==> src/rtl/spi_slave_regbank.sv <==
// SPI mode-0 slave exposing four RW and four RO 32-bit registers to fabric logic.
// SPI pins are oversampled in the clk_clk domain; one 40-bit frame = command byte + 32 data bits.
module spi_slave_regbank #(
  parameter int          SYNC_STAGES = 2,
  parameter logic [7:0]  SIGNATURE   = 8'hA5,
  parameter logic [31:0] RST_VAL     = 32'h0000_0000
) (
  input  logic         clk_clk,
  input  logic         reset_reset_n,
  input  logic         spi_sclk,
  input  logic         spi_mosi,
  input  logic         spi_ss_n,
  output logic         spi_miso,
  output logic [127:0] rw_regs,
  input  logic [127:0] ro_regs,
  output logic [3:0]   wr_strobe,
  output logic         frame_done,
  output logic         frame_err
);

  typedef enum logic [2:0] {
    S_IDLE,
    S_CMD,
    S_DATA,
    S_DONE,
    S_WAIT
  } state_t;

  state_t r_state;
  state_t w_nextState;

  logic [SYNC_STAGES-1:0] r_sclkSync;
  logic [SYNC_STAGES-1:0] r_mosiSync;
  logic [SYNC_STAGES-1:0] r_ssSync;
  logic                   r_sclkPrev;
  logic                   r_ssPrev;

  logic [5:0]        r_bitCnt;
  logic [31:0]       r_rxShift;
  logic [31:0]       r_txShift;
  logic              r_rw;
  logic [2:0]        r_addr;
  logic              r_miso;
  logic [3:0][31:0]  r_rwRegs;
  logic [3:0]        r_wrStrobe;
  logic              r_frameDone;
  logic              r_frameErr;

  logic        w_sclk;
  logic        w_mosi;
  logic        w_ss;
  logic        w_sclkRise;
  logic        w_sclkFall;
  logic        w_ssFall;
  logic        w_ssRise;
  logic        w_abort;
  logic [2:0]  w_cmdAddr;
  logic [31:0] w_readData;

  // SS_n synchronisers reset high so an idle bus never looks like a frame start.
  always_ff @(posedge clk_clk or negedge reset_reset_n) begin
    if (!reset_reset_n) begin
      r_sclkSync <= '0;
      r_mosiSync <= '0;
      r_ssSync   <= '1;
      r_sclkPrev <= 1'b0;
      r_ssPrev   <= 1'b1;
    end else begin
      r_sclkSync <= {r_sclkSync[SYNC_STAGES-2:0], spi_sclk};
      r_mosiSync <= {r_mosiSync[SYNC_STAGES-2:0], spi_mosi};
      r_ssSync   <= {r_ssSync[SYNC_STAGES-2:0], spi_ss_n};
      r_sclkPrev <= w_sclk;
      r_ssPrev   <= w_ss;
    end
  end

  assign w_sclk     = r_sclkSync[SYNC_STAGES-1];
  assign w_mosi     = r_mosiSync[SYNC_STAGES-1];
  assign w_ss       = r_ssSync[SYNC_STAGES-1];
  assign w_sclkRise = w_sclk & ~r_sclkPrev;
  assign w_sclkFall = ~w_sclk & r_sclkPrev;
  assign w_ssFall   = ~w_ss & r_ssPrev;
  assign w_ssRise   = w_ss & ~r_ssPrev;

  always_ff @(posedge clk_clk or negedge reset_reset_n) begin
    if (!reset_reset_n) begin
      r_state <= S_IDLE;
    end else begin
      r_state <= w_nextState;
    end
  end

  // The 40th SCLK rise outranks an SS_n rise seen in the same cycle; WAIT then exits on the SS_n level.
  always_comb begin
    w_nextState = r_state;
    w_abort     = 1'b0;
    case (r_state)
      S_IDLE: begin
        if (w_ssFall) begin
          w_nextState = S_CMD;
        end
      end
      S_CMD: begin
        if (w_ssRise) begin
          w_nextState = S_IDLE;
          w_abort     = 1'b1;
        end else if (w_sclkRise && (r_bitCnt == 6'd7)) begin
          w_nextState = S_DATA;
        end
      end
      S_DATA: begin
        if (w_sclkRise && (r_bitCnt == 6'd39)) begin
          w_nextState = S_DONE;
        end else if (w_ssRise) begin
          w_nextState = S_IDLE;
          w_abort     = 1'b1;
        end
      end
      S_DONE: begin
        w_nextState = S_WAIT;
      end
      S_WAIT: begin
        if (w_ss) begin
          w_nextState = S_IDLE;
        end
      end
      default: begin
        w_nextState = S_IDLE;
      end
    endcase
  end

  // The address completes with the MOSI bit arriving on the 8th rise, so decode it from the live shifter.
  always_comb begin
    w_cmdAddr  = {r_rxShift[1:0], w_mosi};
    w_readData = '0;
    if (!w_cmdAddr[2]) begin
      w_readData = r_rwRegs[w_cmdAddr[1:0]];
    end else begin
      w_readData = ro_regs[{w_cmdAddr[1:0], 5'd0} +: 32];
    end
  end

  always_ff @(posedge clk_clk or negedge reset_reset_n) begin
    if (!reset_reset_n) begin
      r_bitCnt    <= '0;
      r_rxShift   <= '0;
      r_txShift   <= '0;
      r_rw        <= 1'b0;
      r_addr      <= '0;
      r_miso      <= 1'b0;
      r_rwRegs    <= {4{RST_VAL}};
      r_wrStrobe  <= '0;
      r_frameDone <= 1'b0;
      r_frameErr  <= 1'b0;
    end else begin
      r_wrStrobe  <= '0;
      r_frameDone <= 1'b0;
      r_frameErr  <= w_abort;
      case (r_state)
        S_IDLE: begin
          r_bitCnt <= '0;
          if (w_ssFall) begin
            r_miso    <= SIGNATURE[7];
            r_txShift <= {SIGNATURE[6:0], 25'd0};
          end else begin
            r_miso <= 1'b0;
          end
        end
        S_CMD, S_DATA: begin
          if (w_sclkRise) begin
            r_rxShift <= {r_rxShift[30:0], w_mosi};
            r_bitCnt  <= r_bitCnt + 6'd1;
            if ((r_state == S_CMD) && (r_bitCnt == 6'd7)) begin
              r_rw      <= r_rxShift[6];
              r_addr    <= w_cmdAddr;
              r_txShift <= w_readData;
            end
          end
          if (w_sclkFall) begin
            r_miso    <= r_txShift[31];
            r_txShift <= {r_txShift[30:0], 1'b0};
          end
          if (w_abort) begin
            r_miso <= 1'b0;
          end
        end
        S_DONE: begin
          r_frameDone <= 1'b1;
          if (r_rw && !r_addr[2]) begin
            r_rwRegs[r_addr[1:0]]   <= r_rxShift;
            r_wrStrobe[r_addr[1:0]] <= 1'b1;
          end
          if (w_sclkFall) begin
            r_miso <= 1'b0;
          end
        end
        S_WAIT: begin
          if (w_sclkFall || w_ss) begin
            r_miso <= 1'b0;
          end
        end
        default: begin
          r_miso <= 1'b0;
        end
      endcase
    end
  end

  assign spi_miso   = r_miso;
  assign rw_regs    = r_rwRegs;
  assign wr_strobe  = r_wrStrobe;
  assign frame_done = r_frameDone;
  assign frame_err  = r_frameErr;

endmodule

==> config.mk <==
export PLATFORM = asap7
export DESIGN_NAME = spi_slave_regbank
export DESIGN_NICKNAME = d
export VERILOG_FILES = /design/src/rtl/spi_slave_regbank.sv
export SDC_FILE = /design/constraint.sdc
export NUM_CORES = 1
export LEC_CHECK = 0
export BUFFER_PORTS_ARGS = -buffer_cell BUFx2_ASAP7_75t_R
export CAP_MARGIN = 10
export CELL_PAD_IN_SITES_DETAIL_PLACEMENT = 1
export CELL_PAD_IN_SITES_GLOBAL_PLACEMENT = 1
export CORE_UTILIZATION = 45
export CORNER = WC
export DETAILED_ROUTE_END_ITERATION = 10
export PLACE_DENSITY = 0.83
export SLEW_MARGIN = 20
export SYNTH_ARGS = -nofsm -noshare
export SYNTH_HDL_FRONTEND = slang
export SYNTH_SLANG_ARGS = --single-unit
==> constraint.sdc <==
# times in ps, capacitances in fF
create_clock -name clk_clk -period 645 [get_ports clk_clk]
set_input_delay 161.25 -clock clk_clk [delete_from_list [all_inputs] [get_ports clk_clk]]
set_output_delay 161.25 -clock clk_clk [all_outputs]
set_load 2 [all_outputs]
==> results of run 1 <==
-- kinds of logic (layout without fill, tap and decap cells) --
kind of cell    count (synthesis)  after routing
compound gates                447            447
simple gates                  372            372
buf+inv                       345            530
flops                         220            220
other cells                     1            220
xor+xnor                        1              1
-- final timing paths --
kind	startpoint	endpoint	cells past startpoint
max in group asynchronous	reset_reset_n	rw_regs[111]	2
min in group clk_clk	spi_mosi	r_mosiSync[0]	2
min reg2reg	r_mosiSync[0]	r_mosiSync[1]	1
max reg2reg	r_state[0]	r_txShift[6]	5
max	r_state[0]	r_txShift[6]	5
min	reset_reset_n	r_mosiSync[0]	1
-- sequential cells by signal, indices dropped and copies added (netlist names) --
| name | cells |
|---|---|
| r_addr | 3 |
| r_ssPrev | 1 |
| spi_miso | 1 |
| r_bitCnt | 6 |
| rw_regs | 128 |
| wr_strobe | 4 |
| r_rw | 1 |
| frame_done | 1 |
| r_state | 3 |
| r_sclkSync | 2 |
| r_sclkPrev | 1 |
| r_mosiSync | 2 |
| r_ssSync | 2 |
| r_rxShift | 32 |
| r_txShift | 32 |
| frame_err | 1 |
-- worst max-delay path, stage by stage, from the launching register on --
cell and delay, ps:
DFFASRHQNx1 136, INVx1 36, AND3x1 80, AOI211x1 52, OR4x2 139, AO32x1 77
-- cell type report --
cell class | instances | area (um2) | share of cell area, %
Clock buffer | 46 | 6.60 | 3.06
Clock inverter | 2 | 0.146 | 0.0676
Inverter | 184 | 8.09 | 3.75
Multi-Input combinational cell | 820 | 80.1 | 37.2
Sequential cell | 220 | 83.4 | 38.7
Tap cell | 148 | 4.32 | 2.00
Tie cell | 220 | 9.62 | 4.46
Timing Repair Buffer | 298 | 23.2 | 10.8
-- stage by stage --
stage	utilization [%]	worst slack, ps
2_1_floorplan	-	169
3_3_place_gp	51.4	124
3_5_place_dp	51.4	118
4_1_cts	53.1	105
5_1_grt	53.4	78.9
6_report	53.4	95.5
-- cells in the final DEF (no fill, tap or decap) --
master / count
BUFx12f: 2
AND2x2: 106
OR4x2: 1
AO21x1: 162
BUFx2: 291
AND5x1: 1
AO211x2: 1
OR4x1: 2
NOR3x2: 1
TIEHIx1: 220
OA22x2: 3
AOI21x1: 31
OR2x2: 5
AND3x1: 14
AND5x2: 1
NAND2x1: 168
AO32x1: 29
BUFx8: 32
INVx1: 182
AND4x1: 4
AOI211x1: 4
BUFx4: 3
OAI21x1: 6
INVx3: 3
NOR2x1: 35
AO221x1: 31
OA21x2: 140
INVx2: 1
OA211x2: 36
BUFx16f: 2
OR5x1: 2
BUFx5: 3
DFFASRHQNx1: 220
XOR2x2: 1
OR3x1: 32
BUFx3: 7
BUFx6f: 4
AOI22x1: 4
-- routing by layer --
metal / wire (um) / track usage [%] / vias to the layer above / part of all wire, %
M1: - / - / 5068 / -
M2: 1770 / 27.2 / 7907 / 37
M3: 2230 / 22.3 / 931 / 47
M4: 585 / 3.76 / 196 / 12
M5: 192 / 2.89 / 2 / 4.0
M6: 0 / 0 / 2 / 0
M7: 2 / 0 / - / 0.042
-- power groups by stage --
stage | combinational (mW) | clock (mW) | sequential [mW]
after floorplan | 0.471 | 0 | 0.303
after global placement | 0.398 | 0 | 0.362
after detailed placement | 0.404 | 0 | 0.363
after CTS | 0.405 | 0.263 | 0.358
after global routing | 0.441 | 0.276 | 0.363
final | 0.420 | 0.261 | 0.358
-- what timing repair did --
| action | 4_1_cts | 5_1_grt |
|---|---|---|
| gates resized for setup | 0 | 0 |
| hold endpoints to repair | 0 | 3 |
| hold buffers | 0 | 3 |
==> results.md, run 1 <==
- Vias per inst: 7.28
- Sink Count: 220
- Post-Syn Area: about 180 um2
- Post-DP HPWL: 3370 um
- Chip Width: 22.2 um
- Post-synth top area cell: DFFASRHQNx1
- CTS H-tree lvls: 1
- RSZ-0062 raised after global routing: no
- Startpoint types: flop
- Reg2Reg Setup Slack: 95 ps
- Final Net Count: 1906
- Largest net degree at the start of global routing: 80
- Ys flop type: DFFASRHQNx1
- Post-synthesis adder-cell area fraction: 0%
- Starting Density: roughly 46%
- Antenna viol nets, final: 0
- Largest family of logic cells by synthesized area: compound AO/OA/AOI/OAI gates
- Switching Fraction: approximately two fifths
- Int Power: 0.631 mW
- Crit path max fanout: 32
- Slew Limit Fails: 0
- WP data arrival: 680 ps
- Final TNS setup: 0 ps
- Synthesized flop and latch total: 220
- DRC viols: 0
- DRT iter0 DRCs: 386
- Clock-pin slew of the registers on the worst-case setup and hold paths: 24 ps
- Final Cell Area: 216 um2
- Root buffer cell: BUFx4
- Worst-Skew Late Latency: 153 ps
- Simple-gate share of the synthesized area: between 10% and 20%
- Cells after synthesis: 1386
- # port buffers: between 200 and 300
- Clock share of power: 25.1%
- Avg WL per Cell: 2.46 um
- Critical path class: flop to flop
- Fmax: 1820 MHz
- Synthesis Warnings: 1
- # setup viols final: 0
- Number of global-route vias before repair: approximately 13k
- Fin cells: 1938
- Final wirelength: 4770 um
- VDD IR-drop max: roughly 2.2 mV
- I/O Pins: 268
- Sequential Power Share: 34.5%
- HP Class: input pin to asynchronous set/reset pin
- Maximum root-to-sink buffer count: 3
- Clk_skew: 16.8 ps
- TritonCTS clock tree: built
- Required time worst endpoint: 776 ps
- Avg Cell Area, Syn: 0.133 um2
- Drt first pass iters: 4
- Final Total Pwr: 1.04 mW
- Worst slew margin: 23.1%
- RePlAce Congestion: 0.577
- Net switching power figure: 0.406 mW
- Most area-consuming cells after synthesis: DFFASRHQNx1, NAND2x1, OA21x2
- Proportion of layout cells with a drive suffix above 1: 35.9%
- Final hold violation count: 0
- Complex-gate fraction of the synthesized area: 25.4%
- Overall Global Routing Usage: 11.4%
- Postcts setup bufs: 0
- Max cap viols: 0
- DP Area: 207 um2
- Fillers: between 2k and 3k
- ANT cells: 0
- Comb power frac: a little over 40%
- Synth top cells by count: DFFASRHQNx1, INVx1, NAND2x1
- CP endpoint kind: flop
- Die height: approximately 22 um
- Top-area cell type share of the netlist area: 45.3%
- Final Cycle Share: 85.2%
- Leakage Power: 2370 nW
- Die area: 494 um2
- Core area: 404 um2
- Area Growth Syn to Fin: 17.1%
- Post-synthesis xor/xnor area fraction: 0.0871%
- GR Overflow Total: 0
- Sequential area share after synthesis: 45.3%
- Power Density: 4820 mW/mm2
- Row cnt: 74
- Crit path time final: 550 ps
- Outcome: complete, no violations
- Cells after DPL: 1883
- Clock buffer count from CTS: 29
- First-pass GRT wire length: 7130 um
- Worst hold margin: between 20 and 25 ps
- Top-count cell post-synth: DFFASRHQNx1
- Post-synth cell types: 31
- Worst-Margin Slew: 246 ps
- Synth async-reset ratio: 100%
- Via count: 14.1k
Note: power is estimated with default switching activity, not from simulation.
==> inputs of run 2 (changes only) <==
--- a/config.mk
+++ b/config.mk
@@ -6,13 +6,13 @@
 export NUM_CORES = 1
 export LEC_CHECK = 0
 export BUFFER_PORTS_ARGS = -buffer_cell BUFx2_ASAP7_75t_R
-export CAP_MARGIN = 10
 export CELL_PAD_IN_SITES_DETAIL_PLACEMENT = 1
 export CELL_PAD_IN_SITES_GLOBAL_PLACEMENT = 1
 export CORE_UTILIZATION = 45
 export CORNER = WC
 export DETAILED_ROUTE_END_ITERATION = 10
 export PLACE_DENSITY = 0.83
+export RECOVER_POWER = 100
 export SLEW_MARGIN = 20
 export SYNTH_ARGS = -nofsm -noshare
 export SYNTH_HDL_FRONTEND = slang
==> run 2 against run 1 <==
Against the previous run:
- the flow now finishes with violations (max-slew violations)
- combinational power about the same
- final area fell by 0.14%
- worst setup slack worse by 18 ps
- cell count did not move
- register-to-register slack got worse by 18 ps
- clock skew rose by 0.46 ps
- largest power group unchanged
- via count increased by 0.12%
==> results.md, run 2 (same netlist as run 1, synthesis figures left out) <==
- Resized cells post-CTS: 0
- Core area: roughly 400 um2
- Final setup margin: 77.7 ps
- Leakage Power: roughly 2400 nW
- Vias per inst: 7.29
- Hold Path Sink: r_sclkSync[0]
- Startpoint types: flop
- Pre-CTS WS: 118 ps
- Power Density: between 4000 and 5000 mW/mm2
- First-pass GRT wire length: around 7000 um
- Grt M2 use: 27.2%
- Overall Global Routing Usage: 11.4%
- Proportion of layout cells with a drive suffix above 1: 35.9%
- Required time worst endpoint: 755 ps
- Via count: 14.1k
- Starting Density: 45.6%
- Slew Limit Fails: between 150 and 200
- Cells after DPL: 1883
- I/O Pins: 268
- Hold_sp: spi_sclk
- Fmax: 1760 MHz
- Worst hold margin: 33.5 ps
- Crit path max fanout: 37
- Largest net degree at the start of global routing: 80
- ANT cells: 0
- Area Growth Syn to Fin: 16.9%
- Maximum root-to-sink buffer count: 3
- Worst-Skew Late Latency: 153 ps
- Root buffer cell: BUFx4
- Routing usage on M4: 3.76%
- Drt first pass iters: 4
- Avg WL per Cell: ~2.5 um
- Antenna viol nets, final: 0
- Post-DP HPWL: 3370 um
- Final Cell Area: 215 um2
- Max cap viols: 0
- Row cnt: 74
- DRC viols: 0
- Failing checks: max-slew violations
- Chip Width: 22.2 um
- VDD IR-drop max: approximately 2.2 mV
- DRT iter0 DRCs: 392
- Gr busiest metal: M2
- Outcome: finished with violations
- RePlAce Congestion: between 0.5 and 0.6
- M3 usage: between 20% and 30%
- GR Overflow Total: 0
- # port buffers: ~270
- Hold path cells: 2
- Final Cycle Share: 88.0%
- Final TNS setup: 0 ps
- Crit path time final: between 500 and 600 ps
- Commonest cells after routing, fill and taps aside: BUFx2, DFFASRHQNx1, TIEHIx1
- DP Area: 207 um2
- Critical-path top delay cell: BUFx2
- Critical path class: flop to flop
- FF-to-FF Start: r_state[0]
- Number of global-route vias before repair: between 10k and 15k
- Reg2reg end: rw_regs[113]
- Final Net Count: 1906
- Crit-path cells: NOR2x1 > AND4x1 > AND3x1 > BUFx2 > OA21x2
- Fin cells: 1938
- Final wirelength: roughly 4800 um
- Die height: 22.2 um
- RSZ-0062 raised after global routing: no
- Sink Count: 220
- Reg2Reg Setup Slack: 78 ps
- CP endpoint kind: flop
- Clock buffer count from CTS: 29
- Clock-pin slew of the registers on the worst-case setup and hold paths: 24 ps
- Postcts setup bufs: 0
- CTS H-tree lvls: 1
- Worst-Margin Slew: 518 ps
- HP Class: input pin to flop
- Final hold violation count: 0
- Clk_skew: 17.3 ps
- Final Total Pwr: roughly 1.0 mW
- Fillers: 2919
- Worst slew margin: -61.8%
- Final design utilization: 53.3%
- Worst Reg2Reg Path Length in Cells: 5
- CP max stage delay: 138 ps
- Commonest non-fill, non-tap cell in the layout: BUFx2
- Die area: about 500 um2
- # setup viols final: 0
- TritonCTS clock tree: built
- Largest register FFs: 128
- WP data arrival: about 680 ps
[run 2: cell count changes in the layout (fill, tap and decap cells not counted)]
cell / delta
BUFx8: -1
BUFx6f: -2
BUFx2: +6
BUFx3: -3
[run 2: worst max-delay path by stage]
stage | end | depth (start not counted) | start | slack (ps)
finish | rw_regs[113] | 5 | r_state[0] | 78
global route | rw_regs[113] | 5 | r_state[0] | 56
CTS | r_txShift[6] | 5 | r_state[0] | 105
detailed placement | r_txShift[6] | 5 | r_state[0] | 118
global placement | r_txShift[10] | 5 | r_state[0] | 124
floorplan | r_txShift[21] | 8 | r_bitCnt[0] | 169
[run 2: cell type report]
cell class | instances | area [um2] | area share (%)
flip-flops and latches | 220 | 83.4 | 38.7
repair buffers | 298 | 22.9 | 10.7
multi-input cells | 820 | 80.1 | 37.2
clock inverters | 2 | 0.146 | 0.0677
well taps | 148 | 4.32 | 2.00
inverters | 184 | 8.09 | 3.76
tie cells | 220 | 9.62 | 4.47
clock buffers | 46 | 6.60 | 3.07
[run 2: power by group]
| group | leakage (nW) | switching (mW) | total [mW] | internal, mW |
|---|---|---|---|---|
| Sequential | 447 | 0.0723 | 0.358 | 0.285 |
| Clock | 121 | 0.113 | 0.261 | 0.148 |
| Combinational | 1790 | 0.221 | 0.419 | 0.197 |
| Total | 2360 | 0.406 | 1.04 | 0.631 |
[run 2: metal layers]
metal	up-vias	wire, um
M7	-	0
M6	0	0
M5	0	192
M4	194	593
M3	976	2230
M2	7885	1760
M1	5068	-
[run 2: timing repair]
action | CTS | global route
hold buffers | 0 | 3
endpoints found under the setup margin | 0 | 0
endpoints found under the hold margin | 0 | 3
[run 2: critical path, delay by kind of cell (launching register included)]
| family | cells | cell delay, ps |
|---|---|---|
| simple gates | 3 | 168 |
| buf+inv | 1 | 138 |
| flops | 1 | 137 |
| compound gates | 1 | 74 |
==> inputs of run 3 (changes only) <==
--- a/config.mk
+++ b/config.mk
@@ -5,13 +5,13 @@
 export SDC_FILE = /design/constraint.sdc
 export NUM_CORES = 1
 export LEC_CHECK = 0
-export BUFFER_PORTS_ARGS = -buffer_cell BUFx2_ASAP7_75t_R
 export CELL_PAD_IN_SITES_DETAIL_PLACEMENT = 1
 export CELL_PAD_IN_SITES_GLOBAL_PLACEMENT = 1
-export CORE_UTILIZATION = 45
+export CORE_UTILIZATION = 54
 export CORNER = WC
 export DETAILED_ROUTE_END_ITERATION = 10
-export PLACE_DENSITY = 0.83
+export DONT_BUFFER_PORTS = 1
+export PLACE_DENSITY = 0.87
 export RECOVER_POWER = 100
 export SLEW_MARGIN = 20
 export SYNTH_ARGS = -nofsm -noshare
==> constraint.sdc (replaced) <==
# times in ps, capacitances in fF
create_clock -name clk_clk -period 690 [get_ports clk_clk]
set_input_delay 172.5 -clock clk_clk [delete_from_list [all_inputs] [get_ports clk_clk]]
set_output_delay 172.5 -clock clk_clk [all_outputs]
set_load 2 [all_outputs]
==> run 3 against run 2 <==
Against the previous run:
- the run ends with max-capacitance violations, max-slew violations unresolved
- critical path depth down 4
- clock skew down 4.5 ps
- global-route usage up 0.94 points
- cell count down 15%
- total power down 8.8%
- non-clock buffer count down 270
- clock power down 5%
- combinational power down 12%
- utilization up 4.1 points
- register-to-register slack better by 50 ps
- critical endpoint is now rw_regs[54]
==> results.md, run 3 (same netlist as run 1, synthesis figures left out) <==
- CTS H-tree lvls: 1
- Required time worst endpoint: 859 ps
- Resized cells post-CTS: 0
- Die area: between 400 and 500 um2
- Final TNS setup: 0 ps
- Worst slew margin: -301%
- DRT iter0 DRCs: 383
- Antenna viol nets, final: 0
- Max cap viols: 1
- Vias per inst: 7.82
- Proportion of layout cells with a drive suffix above 1: 24.4%
- VDD IR-drop max: 1.91 mV
- Clk_skew: 12.8 ps
- CP top delay family: buffers and inverters
- Maximum root-to-sink buffer count: 3
- Overall Global Routing Usage: 12.4%
- Clock buffer count from CTS: 28
- Chip Width: 20.5 um
- Clock-pin slew of the registers on the worst-case setup and hold paths: roughly 23 ps
- ANT cells: 0
- Crit-path cells: BUFx2
- Final wirelength: roughly 4400 um
- Slew Limit Fails: 186
- Via count: 12.9k
- Leakage Power: 1920 nW
- Power Density: 4880 mW/mm2
- Avg WL per Cell: 2.67 um
- M4 wire length: approximately 640 um
- Final Net Count: 1635
- Crit path time final: 584 ps
- # setup viols final: 0
- DR WL M3: 2100 um
- Row cnt: 68
- Wire length on M2: around 1500 um
- DRC viols: 0
- Worst-Margin Slew: 1284 ps
- Commonest cells after routing, fill and taps aside: DFFASRHQNx1, TIEHIx1, INVx1
- CP endpoint kind: asynchronous set/reset pin
- Die height: between 20 and 25 um
- Largest register FFs: roughly 130
- Root buffer cell: BUFx4
- Number of global-route vias before repair: 11.8k
- Drt first pass iters: 5
- # port buffers: 0
- GR Overflow Total: 0
- RePlAce Congestion: ~0.57
- Hold_sp: spi_ss_n
- Core area: 338 um2
- Area Growth Syn to Fin: 5.59%
- Outcome: finished with violations
- Fillers: 2443
- Final hold violation count: 0
- Worst-Skew Late Latency: 145 ps
- RSZ-0062 raised after global routing: no
- Critical path origin: reset_reset_n
- Crit path max fanout: 185
- Fmax: 1710 MHz
- Startpoint types: input pin
- Sink Count: 220
- Crit path buf inv count: 1
- Failing checks: max-capacitance violations, max-slew violations
- Final design utilization: 57.5%
- Final Cycle Share: 84.7%
- HP Class: input pin to flop
- Critical path class: input pin to asynchronous set/reset pin
- WP data arrival: 753 ps
- Critical-path top delay cell: BUFx2
- I/O Pins: 268
- Post-DP HPWL: 3070 um
- First-pass GRT wire length: 6530 um
- FF-to-FF Start: r_bitCnt[0]
- CP max stage delay: 477 ps
- TritonCTS clock tree: built
- Starting Density: 54.5%
- Largest net degree at the start of global routing: 210
-- run 3: changes by cell type in the layout (fill, tap and decap cells not counted), sizes merged --
cell and change:
INV -1, BUF -271
-- run 3: area by class of cell --
type	count	area, um2	share of cell area [%]
clock buffers	45	6.79	3.50
clock inverters	1	0.0875	0.0450
inverters	184	8.09	4.16
multi-input cells	820	80.0	41.1
flip-flops and latches	220	83.4	42.9
well taps	136	3.97	2.04
tie cells	220	9.62	4.95
repair buffers	28	2.45	1.26
-- run 3: metal layers --
layer	global-route usage, %	vias to the layer above
M1	-	4525
M2	28.4	7240
M3	25.0	972
M4	4.64	199
M5	2.59	2
M6	0	0
M7	0	-
-- run 3: repair_timing --
| item | in CTS | in global routing |
|---|---|---|
| hold buffers | 4 | 1 |
| setup buffers | 0 | 0 |
| endpoints found under the hold margin | 15 | 23 |
-- run 3: stage by stage --
step | std cells | worst slack, ps | area [um2] | hold WS, ps | total power, mW
after CTS | 1650 | 154 | 194 | 0.344 | 0.941
final | 1654 | 106 | 194 | 26.5 | 0.948
after global placement | 1600 | 172 | 187 | 68.4 | 0.687
after floorplan | 1605 | 214 | 194 | 67.2 | 0.724
after detailed placement | 1600 | 164 | 187 | 69.0 | 0.695
after global routing | 1654 | 91.3 | 194 | 15.3 | 0.983
-- run 3: final timing paths --
kind                                  to  slack [ps]  depth (start not counted)
max                          rw_regs[54]         106                          1
min                          r_ssSync[0]          27                          1
max reg2reg                r_txShift[10]         128                          5
min reg2reg                  r_ssSync[1]          65                          1
max in group clk_clk       r_txShift[10]         128                          5
min in group asynchronous    rw_regs[96]          30                          1
-- run 3: where the power goes --
part | switching (mW) | internal [mW]
Combinational | 0.202 | 0.164
Sequential | 0.0663 | 0.267
Clock | 0.102 | 0.144
Total | 0.371 | 0.575
